**src/rtl/instr_mem_loader.sv**
```systemverilog
// instr_mem_loader: loads a length-prefixed, XOR-checksummed byte stream into instruction RAM
module instr_mem_loader #(
  parameter int MAX_WORDS = 1024,
  parameter int AW = 10
) (
  input  logic          clk,
  input  logic          reset,
  input  logic          start,
  input  logic          rx_valid,
  input  logic [7:0]    rx_byte,
  output logic          rx_ready,
  output logic          wr_en,
  output logic [AW-1:0] wr_addr,
  output logic [31:0]   wr_data,
  output logic          cpu_hold,
  output logic          done,
  output logic          error
);
  localparam logic [2:0] IDLE = 3'd0, LEN_HI = 3'd1, LEN_LO = 3'd2, DATA = 3'd3,
                         CHECK = 3'd4, DONE = 3'd5, ERR = 3'd6;
  logic [2:0] state;
  logic [7:0] len_hi, csum;
  logic [15:0] len, wcnt, n;
  logic [1:0] bcnt;
  logic [23:0] sh;
  logic acc, bad_len;
  always_comb begin
    rx_ready = state == LEN_HI || state == LEN_LO || state == DATA || state == CHECK;
    cpu_hold = rx_ready || state == ERR;
    done = state == DONE;
    error = state == ERR;
    acc = rx_valid && rx_ready;
    n = {len_hi, rx_byte};
    bad_len = n == 16'd0 || 17'(n) > 17'(MAX_WORDS);
  end
  always_ff @(posedge clk or posedge reset) begin
    if (reset) begin
      state <= IDLE;
      len_hi <= '0;
      len <= '0;
      wcnt <= '0;
      bcnt <= '0;
      csum <= '0;
      sh <= '0;
      wr_en <= 1'b0;
      wr_addr <= '0;
      wr_data <= '0;
    end else begin
      wr_en <= 1'b0;
      case (state)
        IDLE, DONE, ERR:
          if (start) begin
            state <= LEN_HI;
            wcnt <= '0;
            bcnt <= '0;
            csum <= '0;
          end
        LEN_HI:
          if (acc) begin
            len_hi <= rx_byte;
            state <= LEN_LO;
          end
        LEN_LO:
          if (acc) begin
            len <= n;
            state <= bad_len ? ERR : DATA;
          end
        DATA:
          if (acc) begin
            csum <= csum ^ rx_byte;
            bcnt <= bcnt + 2'd1;
            sh <= {sh[15:0], rx_byte};
            // Fourth byte of a word: commit it; the final word also ends the data phase
            if (bcnt == 2'd3) begin
              wr_en <= 1'b1;
              wr_data <= {sh, rx_byte};
              wr_addr <= AW'(wcnt);
              wcnt <= wcnt + 16'd1;
              if (wcnt + 16'd1 == len) state <= CHECK;
            end
          end
        CHECK:
          if (acc) state <= rx_byte == csum ? DONE : ERR;
        default: state <= IDLE;
      endcase
    end
  end
endmodule
```
**config.mk**
```make
export PLATFORM = ihp-sg13g2
export DESIGN_NAME = instr_mem_loader
export DESIGN_NICKNAME = d
export VERILOG_FILES = /design/src/rtl/instr_mem_loader.sv
export SDC_FILE = /design/constraint.sdc
export NUM_CORES = 1
export LEC_CHECK = 0
export BUFFER_PORTS_ARGS = -buffer_cell sg13g2_buf_1
export CORE_MARGIN = 25
export CORE_UTILIZATION = 40
export DETAILED_ROUTE_END_ITERATION = 6
export SLEW_MARGIN = 0
export SYNTH_ARGS = -nofsm -noshare
export SYNTH_HDL_FRONTEND = slang
export SYNTH_SLANG_ARGS = --single-unit
```
**constraint.sdc**
```tcl
create_clock -name clk -period 2.9 [get_ports clk]
set_input_delay 0.435 -clock clk [delete_from_list [all_inputs] [get_ports clk]]
set_output_delay 0.435 -clock clk [all_outputs]
set_load 0.005 [all_outputs]
```
==> key figures, run 1 <==
Outcome
  • Outcome: complete, but fails checks
  • Failing checks: fanout limit

Cells and area
  • Most frequent cells in the layout: 120 x dfrbpq_1, 110 x buf_1, 86 x o21ai_1, 63 x mux2_1, 52 x nand2_1
  • Final net count: approximately 680
  • ANT cells: 0
  • Share of layout cells above drive strength 1: 10.00%
  • Filler cell count in the final layout: about 1.5k
  • Area growth syn-to-layout: 16.01%
  • Commonest non-fill, non-tap cell in the layout: dfrbpq_1

Floorplan
  • Boundary Pins: a little under 60
  • Chip height: 213.8 um
  • Die area: about 46000 um2
  • CORE AREA: 25910 um2
  • Placement Rows: 42
  • Starting Density: 41.43%
  • Well Taps: 0
  • Die width: 213.8 um

Logic synthesis
  • Yosys reg bits: 120
  • Synth Warn #: 1
  • Register area share after synthesis: 54.77%
  • Syn Nets: about 560
  • Unique cell type count in the Yosys netlist: 35
  • XOR/XNOR share of the synthesized area: under 10%
  • Largest family of logic cells by synthesized area: simple AND/OR/NAND/NOR gates
  • Synth Cell Area: 10730 um2
  • Post-Syn Area per Cell: between 15 and 20 um2
  • Multiplexer area fraction after synthesis: 11.76%
  • Compound-cell area share of the yosys netlist: 9.785%
  • Simple-Gate Fraction of Synth Area: a little over an eighth
  • Synth Instances: 551

Clock network
  • CTS buffer count: between 40 and 50
  • CTS tree: done
  • Clk sinks: 120
  • Clock Path Buffers: 3
  • # Post-CTS Setup Buffers: 0
  • Worst skew pair latency: 0.37 ns
  • CTS Hold Bufs: 0
  • Root Driver: buf_8
  • Worst-path clk slew: 0.02 ns
  • Post-CTS resize count: 0
  • H-tree levels: 5

Critical path
  • Worst EP arrival: 2.12 ns
  • Crit. End Element: register
  • Critical path class: reg -> reg
  • Worst reg2reg path depth: 6
  • Startpoint types: register
  • Worst-path fanout max: 7
  • FF-to-FF setup slack: roughly 1.0 ns
  • Worst Path Required: 3.14 ns
  • Critical path origin: wcnt[5]
  • Reg-to-reg endpoint: state[2]
  • End point of the critical path: state[2]
  • Reg-to-Reg Start: wcnt[5]

Timing
  • Period minus WS final: 1.880 ns
  • FMAX: between 500 and 600 MHz
  • Max-fanout violation count: 1
  • Final TNS setup: 0 ns
  • Final worst slack: 1.020 ns
  • Slew Viols, Final: 0
  • Clock skew: 0.005148 ns
  • Slew @ Worst Pin: around 0.36 ns
  • Final hold vios: 0
  • Period utilisation layout: about two thirds
  • RSZ-0062 raised after global routing: false
  • # setup viols final: 0
  • Worst rel slew slack: 85.56%

Route
  • Via-to-Cell Ratio: 6.300
  • DR vias: approximately 4.2k
  • Final WL: 19120 um
  • Number of DRC markers in iteration 0: 306
  • Metal3 wire length: 8534 um
  • # DRC: 0
  • WL Metal4: about 280 um
  • DRT antenna net count: 0
  • Metal2 WL: 10310 um
  • WL/cell: 28.54 um
  • DRT Pass-1 Iters: 4

GRT
  • Vias in the first global route: 4428
  • Antenna violations before repair: 0
  • Largest net degree at the start of global routing: 17
  • GR Util All Layers: 5.723%
  • GR Overflow Total: 0
  • First-pass GRT wire length: 30070 um

Power
  • Peak supply drop: 0.007780 V
  • Leakage Power: 930.1 nW
  • Power, Total: 0.006711 W
  • Cell Pwr Density: 538.9 nW/um2

Placement
  • Worst slack at placement: 1.035 ns
  • I/O Buffers: 58
  • Post-DP HPWL: 14370 um
  • GP Congestion: 0.5024

Job
  • MaxCap Viol Count: 0

Hold path
  • Hold depth: 2
  • Min-Delay Path Class: reg -> reg
==> cells in the mapped netlist (all sizes together) <==
cell / count / area (um2)
and3: 5 / 63.50
nor4: 10 / 141.5
dfrbpq: 120 / 5879
or3: 4 / 56.25
nand2: 52 / 377.4
nand2b: 9 / 81.65
nand3: 17 / 154.2
inv: 19 / 107.0
nand3b: 6 / 76.20
o21ai: 86 / 780.2
buf: 49 / 636.9
xor2: 11 / 159.7
and4: 1 / 14.52
nor2: 26 / 188.7
a22oi: 6 / 65.09
nand4: 5 / 54.43
or2: 3 / 27.22
a21oi: 12 / 108.9
nor2b: 8 / 76.20
mux2: 69 / 1263
a21o: 3 / 38.10
a221oi: 4 / 58.06
xnor2: 14 / 203.2
and2: 6 / 54.43
nor3: 6 / 68.95
==> per-layer routing <==
layer,up-vias,track usage (%),share of wire (%)
Metal1,2232,-,-
Metal5,-,0,0
Metal3,56,9.123,45
Metal4,0,0,1.4
Metal2,1933,14.31,54
==> stage by stage <==
step	std cells	instance area, um2	hold WS [ns]	util, %
floorplan	551	10730	0.2702	-
global placement	613	10900	0.2722	42.09
detailed placement	613	10900	0.2794	42.09
CTS	670	12450	0.2858	48.06
global route	670	12450	0.2976	48.06
finish	670	12450	0.2822	48.06
==> report_power, final <==
part | internal (W) | switching (W)
Clock | 0.00164 | 0.000634
Combinational | 0.000558 | 0.000569
Sequential | 0.00306 | 0.000248
==> registers in the layout, summed over array words and instances (netlist names) <==
| register | flops |
|---|---|
| wr_data | 32 |
| sh | 24 |
| len | 16 |
| wcnt | 16 |
| wr_addr | 10 |
| csum | 8 |
| len_hi | 8 |
| state | 3 |
| bcnt | 2 |
| wr_en | 1 |
==> worst min-delay path by stage <==
stage / end / slack, ns / start
floorplan: wr_addr[8] / 0.27 / wr_addr[8]
global placement: wr_data[12] / 0.27 / wr_data[12]
detailed placement: wr_data[12] / 0.28 / wr_data[12]
CTS: wr_data[12] / 0.29 / wr_data[12]
global route: wr_data[8] / 0.30 / wr_data[8]
finish: wr_data[8] / 0.28 / wr_data[8]
==> critical path: stages (launching register included) <==
cell,delay (ns)
dfrbpq_1,0.25
nand4_1,0.36
nor4_2,0.40
mux2_2,0.26
a221oi_1,0.17
nand4_1,0.23
nand3_1,0.09
==> cell families (layout without fill, tap and decap cells) <==
family	after synthesis	after routing
buffers and inverters	68	187
multiplexers	69	69
XOR/XNOR	25	25
flip-flops	120	120
AND/OR/NAND/NOR	158	158
AO/OA/AOI/OAI	111	111
==> layout make-up <==
class,instances,area [um2],share of cell area (%)
clock buffer,49,1504,12.08
clock inverter,8,43.55,0.3497
inverter,19,107.1,0.8597
multi-input combinational,363,4111,33.02
sequential,120,5879,47.21
timing repair buffer,111,807.4,6.484
No activity file was read; power rests on OpenSTA's default activity.
==> inputs of run 2 (changes only) <==
==> constraint.sdc (replaced) <==
create_clock -name clk -period 1.7 [get_ports clk]
set_input_delay 0.255 -clock clk [delete_from_list [all_inputs] [get_ports clk]]
set_output_delay 0.255 -clock clk [all_outputs]
set_load 0.005 [all_outputs]
==> run 2 against run 1 <==
Net effect:
- the flow still finishes with violations (fanout limit)
- non-clock buffer count grew 26
- sequential share of layout area shrank 0.84 points
- die area is the same
- via count grew 7.0%
- worst hold slack lost 0.12 ns
- sequential cell count is the same
- combinational power grew 73%
- sequential power grew 71%
==> key figures, run 2 (synthesis results as in run 1) <==
Placement
  • Worst slack at placement: 0.09030 ns (-0.9452 ns)
  • I/O Buffers: 58 (unchanged)
  • GP Congestion: 0.5216 (+3.8%)
  • Cell Area, Placed: 11080 um2 (+1.6%)
  • Post-DP HPWL: 15400 um (+7.2%)
  • Placed cell count: 633 (+3.3%)

Critical path
  • Worst Path Required: 1.94 ns (-1.20 ns)
  • Slowest cell delay on critical path: 0.25 ns (-0.15 ns)
  • CP Cell Sequence: nand4_1 -> buf_2 -> buf_1 -> nor4_2 -> mux2_2 -> a221oi_1 -> nand4_1 -> nand3_1
  • Worst-path fanout max: 6 (-1)
  • Crit. End Element: register
  • Critical path origin: wcnt[7]
  • Worst reg2reg path depth: 8 (+2)
  • Critical path class: reg -> reg
  • Slowest CP cell: dfrbpq_1
  • Startpoint types: register
  • FF-to-FF setup slack: 0.16 ns (-0.86 ns)
  • Worst EP arrival: 1.78 ns (-0.34 ns)
  • Reg-to-Reg Start: wcnt[7]
  • Reg-to-reg endpoint: state[2]
  • Top cell by count, worst path: nand4_1
  • End point of the critical path: state[2]

Route
  • DR vias: 4516 (+7.0%)
  • Final WL: 20540 um (+7.4%)
  • Metal3 wire length: 8975 um (+5.2%)
  • DRT Pass-1 Iters: 5 (+1)
  • Number of DRC markers in iteration 0: 278 (-9.2%)
  • WL/cell: 29.52 um (+3.4%)
  • DRT antenna net count: 0 (unchanged)
  • Highest metal used: Metal4
  • WL Metal4: 539 um (+96%)
  • Metal2 WL: 11030 um (+6.9%)
  • Via-to-Cell Ratio: 6.489 (+3.0%)
  • # DRC: 0 (unchanged)

Cells and area
  • Commonest non-fill, non-tap cell in the layout: buf_1
  • Largest regs: wr_data x32, sh x24
  • Area growth syn-to-layout: 18.14%
  • Post-route cell area: 12680 um2 (+1.8%)
  • Filler cell count in the final layout: 1429 (-2.1%)
  • Final net count: 702 (+3.8%)
  • Max reg flops: 32 (unchanged)
  • Final core utilization: 48.94% (+0.88 points)
  • Most frequent cells in the layout: 128 x buf_1, 119 x dfrbpq_1, 86 x o21ai_1, 63 x mux2_1, 52 x nand2_1
  • Share of layout cells above drive strength 1: 11.21% (+1.2 points)
  • Post-Layout Cell Count: 696 (+3.9%)
  • ANT cells: 0 (unchanged)
  • Biggest register: wr_data

Timing
  • Slew @ Worst Pin: 0.3152 ns (-0.04674 ns)
  • Period utilisation layout: 90.42% (+26 points)
  • Worst rel slew slack: 87.43% (+1.9 points)
  • Period minus WS final: 1.537 ns (-0.3431 ns)
  • Final worst slack: 0.1628 ns (-0.8569 ns)
  • FMAX: 650.5 MHz (+22%)
  • WHS: 0.1626 ns (-0.1196 ns)
  • Slew Viols, Final: 0 (unchanged)
  • Final hold vios: 0 (unchanged)
  • Clock skew: 0.007499 ns (+0.002352 ns)
  • # setup viols final: 0 (unchanged)
  • Max-fanout violation count: 1 (unchanged)

Floorplan
  • Die area: 45720 um2 (unchanged)
  • Boundary Pins: 59 (unchanged)
  • CORE AREA: 25910 um2 (unchanged)
  • Well Taps: 0 (unchanged)
  • Die width: 213.8 um (unchanged)
  • Starting Density: 41.43% (unchanged)
  • Chip height: 213.8 um (unchanged)
  • Placement Rows: 42 (unchanged)

Clock network
  • Root Driver: buf_8
  • Clock Path Buffers: 3 (unchanged)
  • Worst skew pair latency: 0.37 ns (about the same)
  • Clk sinks: 120 (unchanged)
  • Worst-path clk slew: 0.02 ns (about the same)
  • H-tree levels: 5 (unchanged)
  • CTS tree: done
  • CTS Hold Bufs: 0 (unchanged)
  • CTS buffer count: 49 (unchanged)

GRT
  • Largest net degree at the start of global routing: 17 (unchanged)
  • Antenna violations before repair: 0 (unchanged)
  • Vias in the first global route: 4638 (+4.7%)
  • First-pass GRT wire length: 31790 um (+5.7%)
  • GR Overflow Total: 0 (unchanged)
  • GR Util All Layers: 6.068% (+0.34 points)

Power
  • Peak supply drop: 0.01488 V (+91%)
  • Leakage Power: 921.3 nW (-0.95%)
  • Cell Pwr Density: 906.9 nW/um2 (+68%)

Outcome
  • Outcome: complete, but fails checks
  • Failing checks: fanout limit

Job
  • MaxCap Viol Count: 0 (unchanged)

Hold path
  • Min-Delay Path Class: in -> async
[run 2: cell types whose count changed in the layout (fill, tap and decap cells not counted), sizes merged]
cell / previous run / this run
buf: 160 / 186
[run 2: per-stage QoR]
step / total power, W / TNS, ns
2_1_floorplan: 0.006983 / 0
3_3_place_gp: 0.007556 / 0
3_5_place_dp: 0.007662 / 0
4_1_cts: 0.01157 / 0
5_1_grt: 0.01201 / -0.002592
6_report: 0.01150 / 0
[run 2: worst max-delay path, delay by kind of cell (launching register included)]
| kind | cells | cell delay, ns |
|---|---|---|
| and+or+nand+nor | 4 | 0.58 |
| DFF | 1 | 0.25 |
| muxes | 1 | 0.23 |
| buffers and inverters | 2 | 0.21 |
| AOI/OAI and AO/OA | 1 | 0.15 |
[run 2: power breakdown]
group / switching (W) / internal (W)
Combinational: 0.000989 / 0.000967
Clock: 0.00109 / 0.00280
Sequential: 0.000433 / 0.00523
Total: 0.00251 / 0.00899
[run 2: routing by layer]
layer   vias to the layer above  GRT usage, %
Metal1                     2276             -
Metal2                     2122         15.39
Metal3                      118         9.494
Metal4                        0      0.009641
Metal5                        -             0
[run 2: worst min-delay path by stage]
stage	slack (ns)	start	cells past startpoint	to
after floorplan	0.27	wr_addr[8]	2	wr_addr[8]
after global placement	0.27	wr_addr[8]	2	wr_addr[8]
after detailed placement	0.28	wr_data[8]	2	wr_data[8]
after CTS	0.15	reset	2	wr_data[4]
after global routing	0.16	reset	2	wr_data[6]
final	0.16	reset	2	wr_data[4]
[run 2: what timing repair did]
action	in CTS	in global routing
setup endpoints to repair	0	3
resized for setup	0	2
setup buffers	0	6
[run 2: layout make-up]
type / instances / area [um2] / share of cell area [%]
clock buffer: 49 / 1504 / 11.86
clock inverter: 8 / 43.55 / 0.3434
inverter: 19 / 108.9 / 0.8585
multi-input combinational: 363 / 4122 / 32.51
sequential: 120 / 5880 / 46.37
timing repair buffer: 137 / 1022 / 8.056
==> inputs of run 3 (changes only) <==
--- a/config.mk
+++ b/config.mk
@@ -5,10 +5,12 @@
 export SDC_FILE = /design/constraint.sdc
 export NUM_CORES = 1
 export LEC_CHECK = 0
+export ABC_AREA = 1
 export BUFFER_PORTS_ARGS = -buffer_cell sg13g2_buf_1
 export CORE_MARGIN = 25
 export CORE_UTILIZATION = 40
 export DETAILED_ROUTE_END_ITERATION = 6
+export GPL_ROUTABILITY_DRIVEN = 0
 export SLEW_MARGIN = 0
 export SYNTH_ARGS = -nofsm -noshare
 export SYNTH_HDL_FRONTEND = slang
==> run 3 against run 2 <==
Net effect:
- the run ends with fanout limit, setup timing unresolved
- first-iteration DRC count down 26%
- die area is 6.9% lower
- total power shrank 1.8%
- cell count up 12%
- sequential power is essentially flat
- wire length down 8.9%
- clock power is essentially flat
- via count shrank 0.84%
- sequential share of layout area grew 0.93 points
- sequential cell count unchanged
- synthesized cell count rose by 5.3%
- cell area fell by 1.9%
==> key figures, run 3 <==
Power
  • Peak supply drop: 0.02134 V (+43%)
  • Clk pwr share: 34.6% (+0.8 points)
  • NetSw: 0.002500 W (-0.39%)
  • Cell internal pwr: 0.008788 W (-2.2%)
  • Seq pwr share: 50.0% (+0.8 points)
  • Cell Pwr Density: 908.0 nW/um2 (+0.12%)
  • Sw frac: 22.15% (+0.32 points)
  • Comb pwr share: 15.4% (-1.6 points)
  • Leakage Power: 774.4 nW (-16%)

GRT
  • GR Overflow Total: 0 (unchanged)
  • Antenna violations before repair: 0 (unchanged)
  • Vias in the first global route: 4718 (+1.7%)
  • First-pass GRT wire length: 30180 um (-5.1%)
  • Largest net degree at the start of global routing: 17 (unchanged)
  • GR Util All Layers: 6.097% (+0.029 points)

Timing
  • FMAX: 520.7 MHz (-20%)
  • Period utilisation layout: 113.0% (+23 points)
  • # setup viols final: 3 (+3)
  • Final hold vios: 0 (unchanged)
  • WHS: 0.1568 ns (-0.005833 ns)
  • Final worst slack: -0.2207 ns (-0.3835 ns)
  • Worst rel slew slack: 90.23% (+2.8 points)
  • Clock skew: 0.01303 ns (+0.005527 ns)
  • Slew Viols, Final: 0 (unchanged)
  • Slew @ Worst Pin: 0.2450 ns (-0.07023 ns)
  • Period minus WS final: 1.921 ns (+0.3835 ns)
  • Max-fanout violation count: 1 (unchanged)
  • RSZ-0062 raised after global routing: true

Logic synthesis
  • Synth Warn #: 1 (unchanged)
  • Yosys reg bits: 120 (unchanged)
  • Register area share after synthesis: 60.17% (+5.4 points)
  • Primary FF master, synth: dfrbpq_1
  • Post-Syn Area per Cell: 16.85 um2 (-14%)
  • Top-area cell type share of the netlist area: 60.17% (+5.4 points)
  • Largest cells by area after synthesis: dfrbpq_1 60%, nand2_1 9.1%, o21ai_1 6.5%
  • Synth area leader: dfrbpq_1
  • Synth Cell Area: 9771 um2 (-9.0%)
  • Syn Nets: 592 (+5.2%)
  • Unique cell type count in the Yosys netlist: 24 (-31%)
  • Most frequent cell after synthesis: nand2_1
  • Most frequent cells after synthesis: 122 x nand2_1, 120 x dfrbpq_1, 70 x o21ai_1, 69 x inv_1, 53 x nor2_1
  • Synth Instances: 580 (+5.3%)

Hold path
  • Min-Delay Path Class: in -> async

Critical path
  • Worst reg2reg path depth: 16 (+8)
  • Slowest cell delay on critical path: 0.19 ns (-0.06 ns)
  • Worst-path fanout max: 4 (-2)
  • Crit path max-delay family: simple AND/OR/NAND/NOR gates
  • Cell count along the critical path: 16 (+8)
  • WP buf/inv: 1 (-1)
  • Slowest CP cell: dfrbpq_2
  • Startpoint types: register
  • Critical path class: reg -> reg
  • Crit. End Element: register
  • Worst Path Required: 1.94 ns (about the same)
  • CP Cell Sequence: nand3_1 -> nor3_2 -> nand4_1 -> nor3_2 -> nand3_1 -> buf_1 -> nor2_1 -> nand2_1 -> nand2_2 -> xnor2_1 -> nor2b_2 -> nand3_1 -> nand2_2 -> nand2_2 -> nand2_1 -> nand2_1
  • Worst EP arrival: 2.16 ns (+0.38 ns)

Route
  • Number of DRC markers in iteration 0: 207 (-26%)
  • Via-to-Cell Ratio: 5.748 (-11%)
  • WL/cell: 24.02 um (-19%)
  • DR vias: 4478 (-0.84%)
  • Final WL: 18710 um (-8.9%)
  • DRT Pass-1 Iters: 5 (unchanged)
  • # DRC: 0 (unchanged)
  • DRT antenna net count: 0 (unchanged)

Placement
  • Placed cell count: 708 (+12%)
  • Post-DP HPWL: 13870 um (-10%)
  • I/O Buffers: 58 (unchanged)
  • Cell Area, Placed: 10720 um2 (-3.2%)

Cells and area
  • ANT cells: 0 (unchanged)
  • Share of layout cells above drive strength 1: 11.55% (+0.35 points)
  • Area growth syn-to-layout: 27.26%
  • Largest regs: wr_data x32, sh x24
  • Post-Layout Cell Count: 779 (+12%)
  • Post-route cell area: 12430 um2 (-1.9%)
  • Max reg flops: 32 (unchanged)
  • Final core utilization: 52.88% (+3.9 points)
  • Biggest register: wr_data
  • Most frequent cells in the layout: 150 x buf_1, 118 x dfrbpq_1, 112 x nand2_1, 76 x inv_1, 70 x o21ai_1
  • Commonest non-fill, non-tap cell in the layout: buf_1
  • Final net count: 785 (+12%)

Floorplan
  • Die width: 206.3 um (-3.5%)
  • Die area: 42560 um2 (-6.9%)
  • Placement Rows: 40 (-4.8%)
  • Boundary Pins: 59 (unchanged)
  • Well Taps: 0 (unchanged)
  • Chip height: 206.3 um (-3.5%)
  • CORE AREA: 23510 um2 (-9.2%)
  • Starting Density: 41.55% (+0.12 points)

Outcome
  • Outcome: complete, but fails checks
  • Failing checks: fanout limit, setup timing

Clock network
  • Worst-path clk slew: 0.02 ns (about the same)
  • CTS Hold Bufs: 0 (unchanged)
  • CTS tree: done
  • H-tree levels: 5 (unchanged)
  • Clk sinks: 120 (unchanged)
  • Root Driver: buf_8
  • CTS buffer count: 49 (unchanged)
  • Clock Path Buffers: 3 (unchanged)
  • Worst skew pair latency: 0.37 ns (about the same)

Job
  • MaxCap Viol Count: 0 (unchanged)
## run 3: cell count changes in the layout (fill, tap and decap cells not counted), sizes merged, moves of 7 or more
cell / previous run / this run
o21ai: 86 / 70
nand2: 52 / 126
nor4: 10 / 3
nand2b: 9 / 2
a21oi: 12 / 40
mux2: 69 / 10
buf: 186 / 215
inv: 27 / 77
nor2: 26 / 53
## run 3: per-stage QoR
step	total power, W	setup TNS, ns	setup WS [ns]
2_1_floorplan	0.006394	-0.1681	-0.05604
3_3_place_gp	0.007305	-0.2351	-0.07880
3_5_place_dp	0.007384	-0.5403	-0.1861
4_1_cts	0.01134	-0.4378	-0.1478
5_1_grt	0.01183	-1.280	-0.3983
6_report	0.01129	-0.6495	-0.2207
## run 3: cell type report
class | instances | area, um2
clock inverter | 8 | 43.55
inverter | 69 | 377.4
clock buffer | 49 | 1504
timing repair buffer | 166 | 1292
sequential | 120 | 5882
fill | 1306 | 11080
multi-input combinational | 367 | 3335
## run 3: final timing paths
| check | startpoint | endpoint | slack (ns) |
|---|---|---|---|
| max | wcnt[0] | state[0] | -0.22 |
| min | reset | csum[3] | 0.16 |
| max reg2reg | wcnt[0] | state[0] | -0.22 |
| min reg2reg | sh[19] | sh[19] | 0.28 |
| max in group asynchronous | reset | len[0] | 0.96 |
| min in group clk | rx_valid | len_hi[4] | 0.16 |
## run 3: logic make-up after synthesis
| family | count (synthesis) | share of synthesized area [%] |
|---|---|---|
| xor+xnor | 23 | 3.417 |
| compound gates | 111 | 10.32 |
| buf+inv | 93 | 6.258 |
| mux | 10 | 1.857 |
| simple gates | 223 | 17.98 |
| flops | 120 | 60.17 |
## run 3: power groups by stage
stage	clock network [W]	registers, W	logic (W)
2_1_floorplan	0	0.00535	0.00104
3_3_place_gp	0	0.00565	0.00166
3_5_place_dp	0	0.00567	0.00171
4_1_cts	0.00394	0.00564	0.00175
5_1_grt	0.00409	0.00573	0.00201
6_report	0.00391	0.00564	0.00174
## run 3: per-layer routing
metal / wire (um) / share of wire [%] / GRT usage [%]
Metal5: 0 / 0 / 0
Metal2: 10340 / 55 / 15.59
Metal4: 262 / 1.4 / 0
Metal3: 8112 / 43 / 9.455
## run 3: what timing repair did
item | CTS | global route
pin swaps | 7 | 11
setup buffers | 8 | 6
setup endpoints to repair | 3 | 4
resized for setup | 8 | 13
endpoints found under the hold margin | 0 | 0
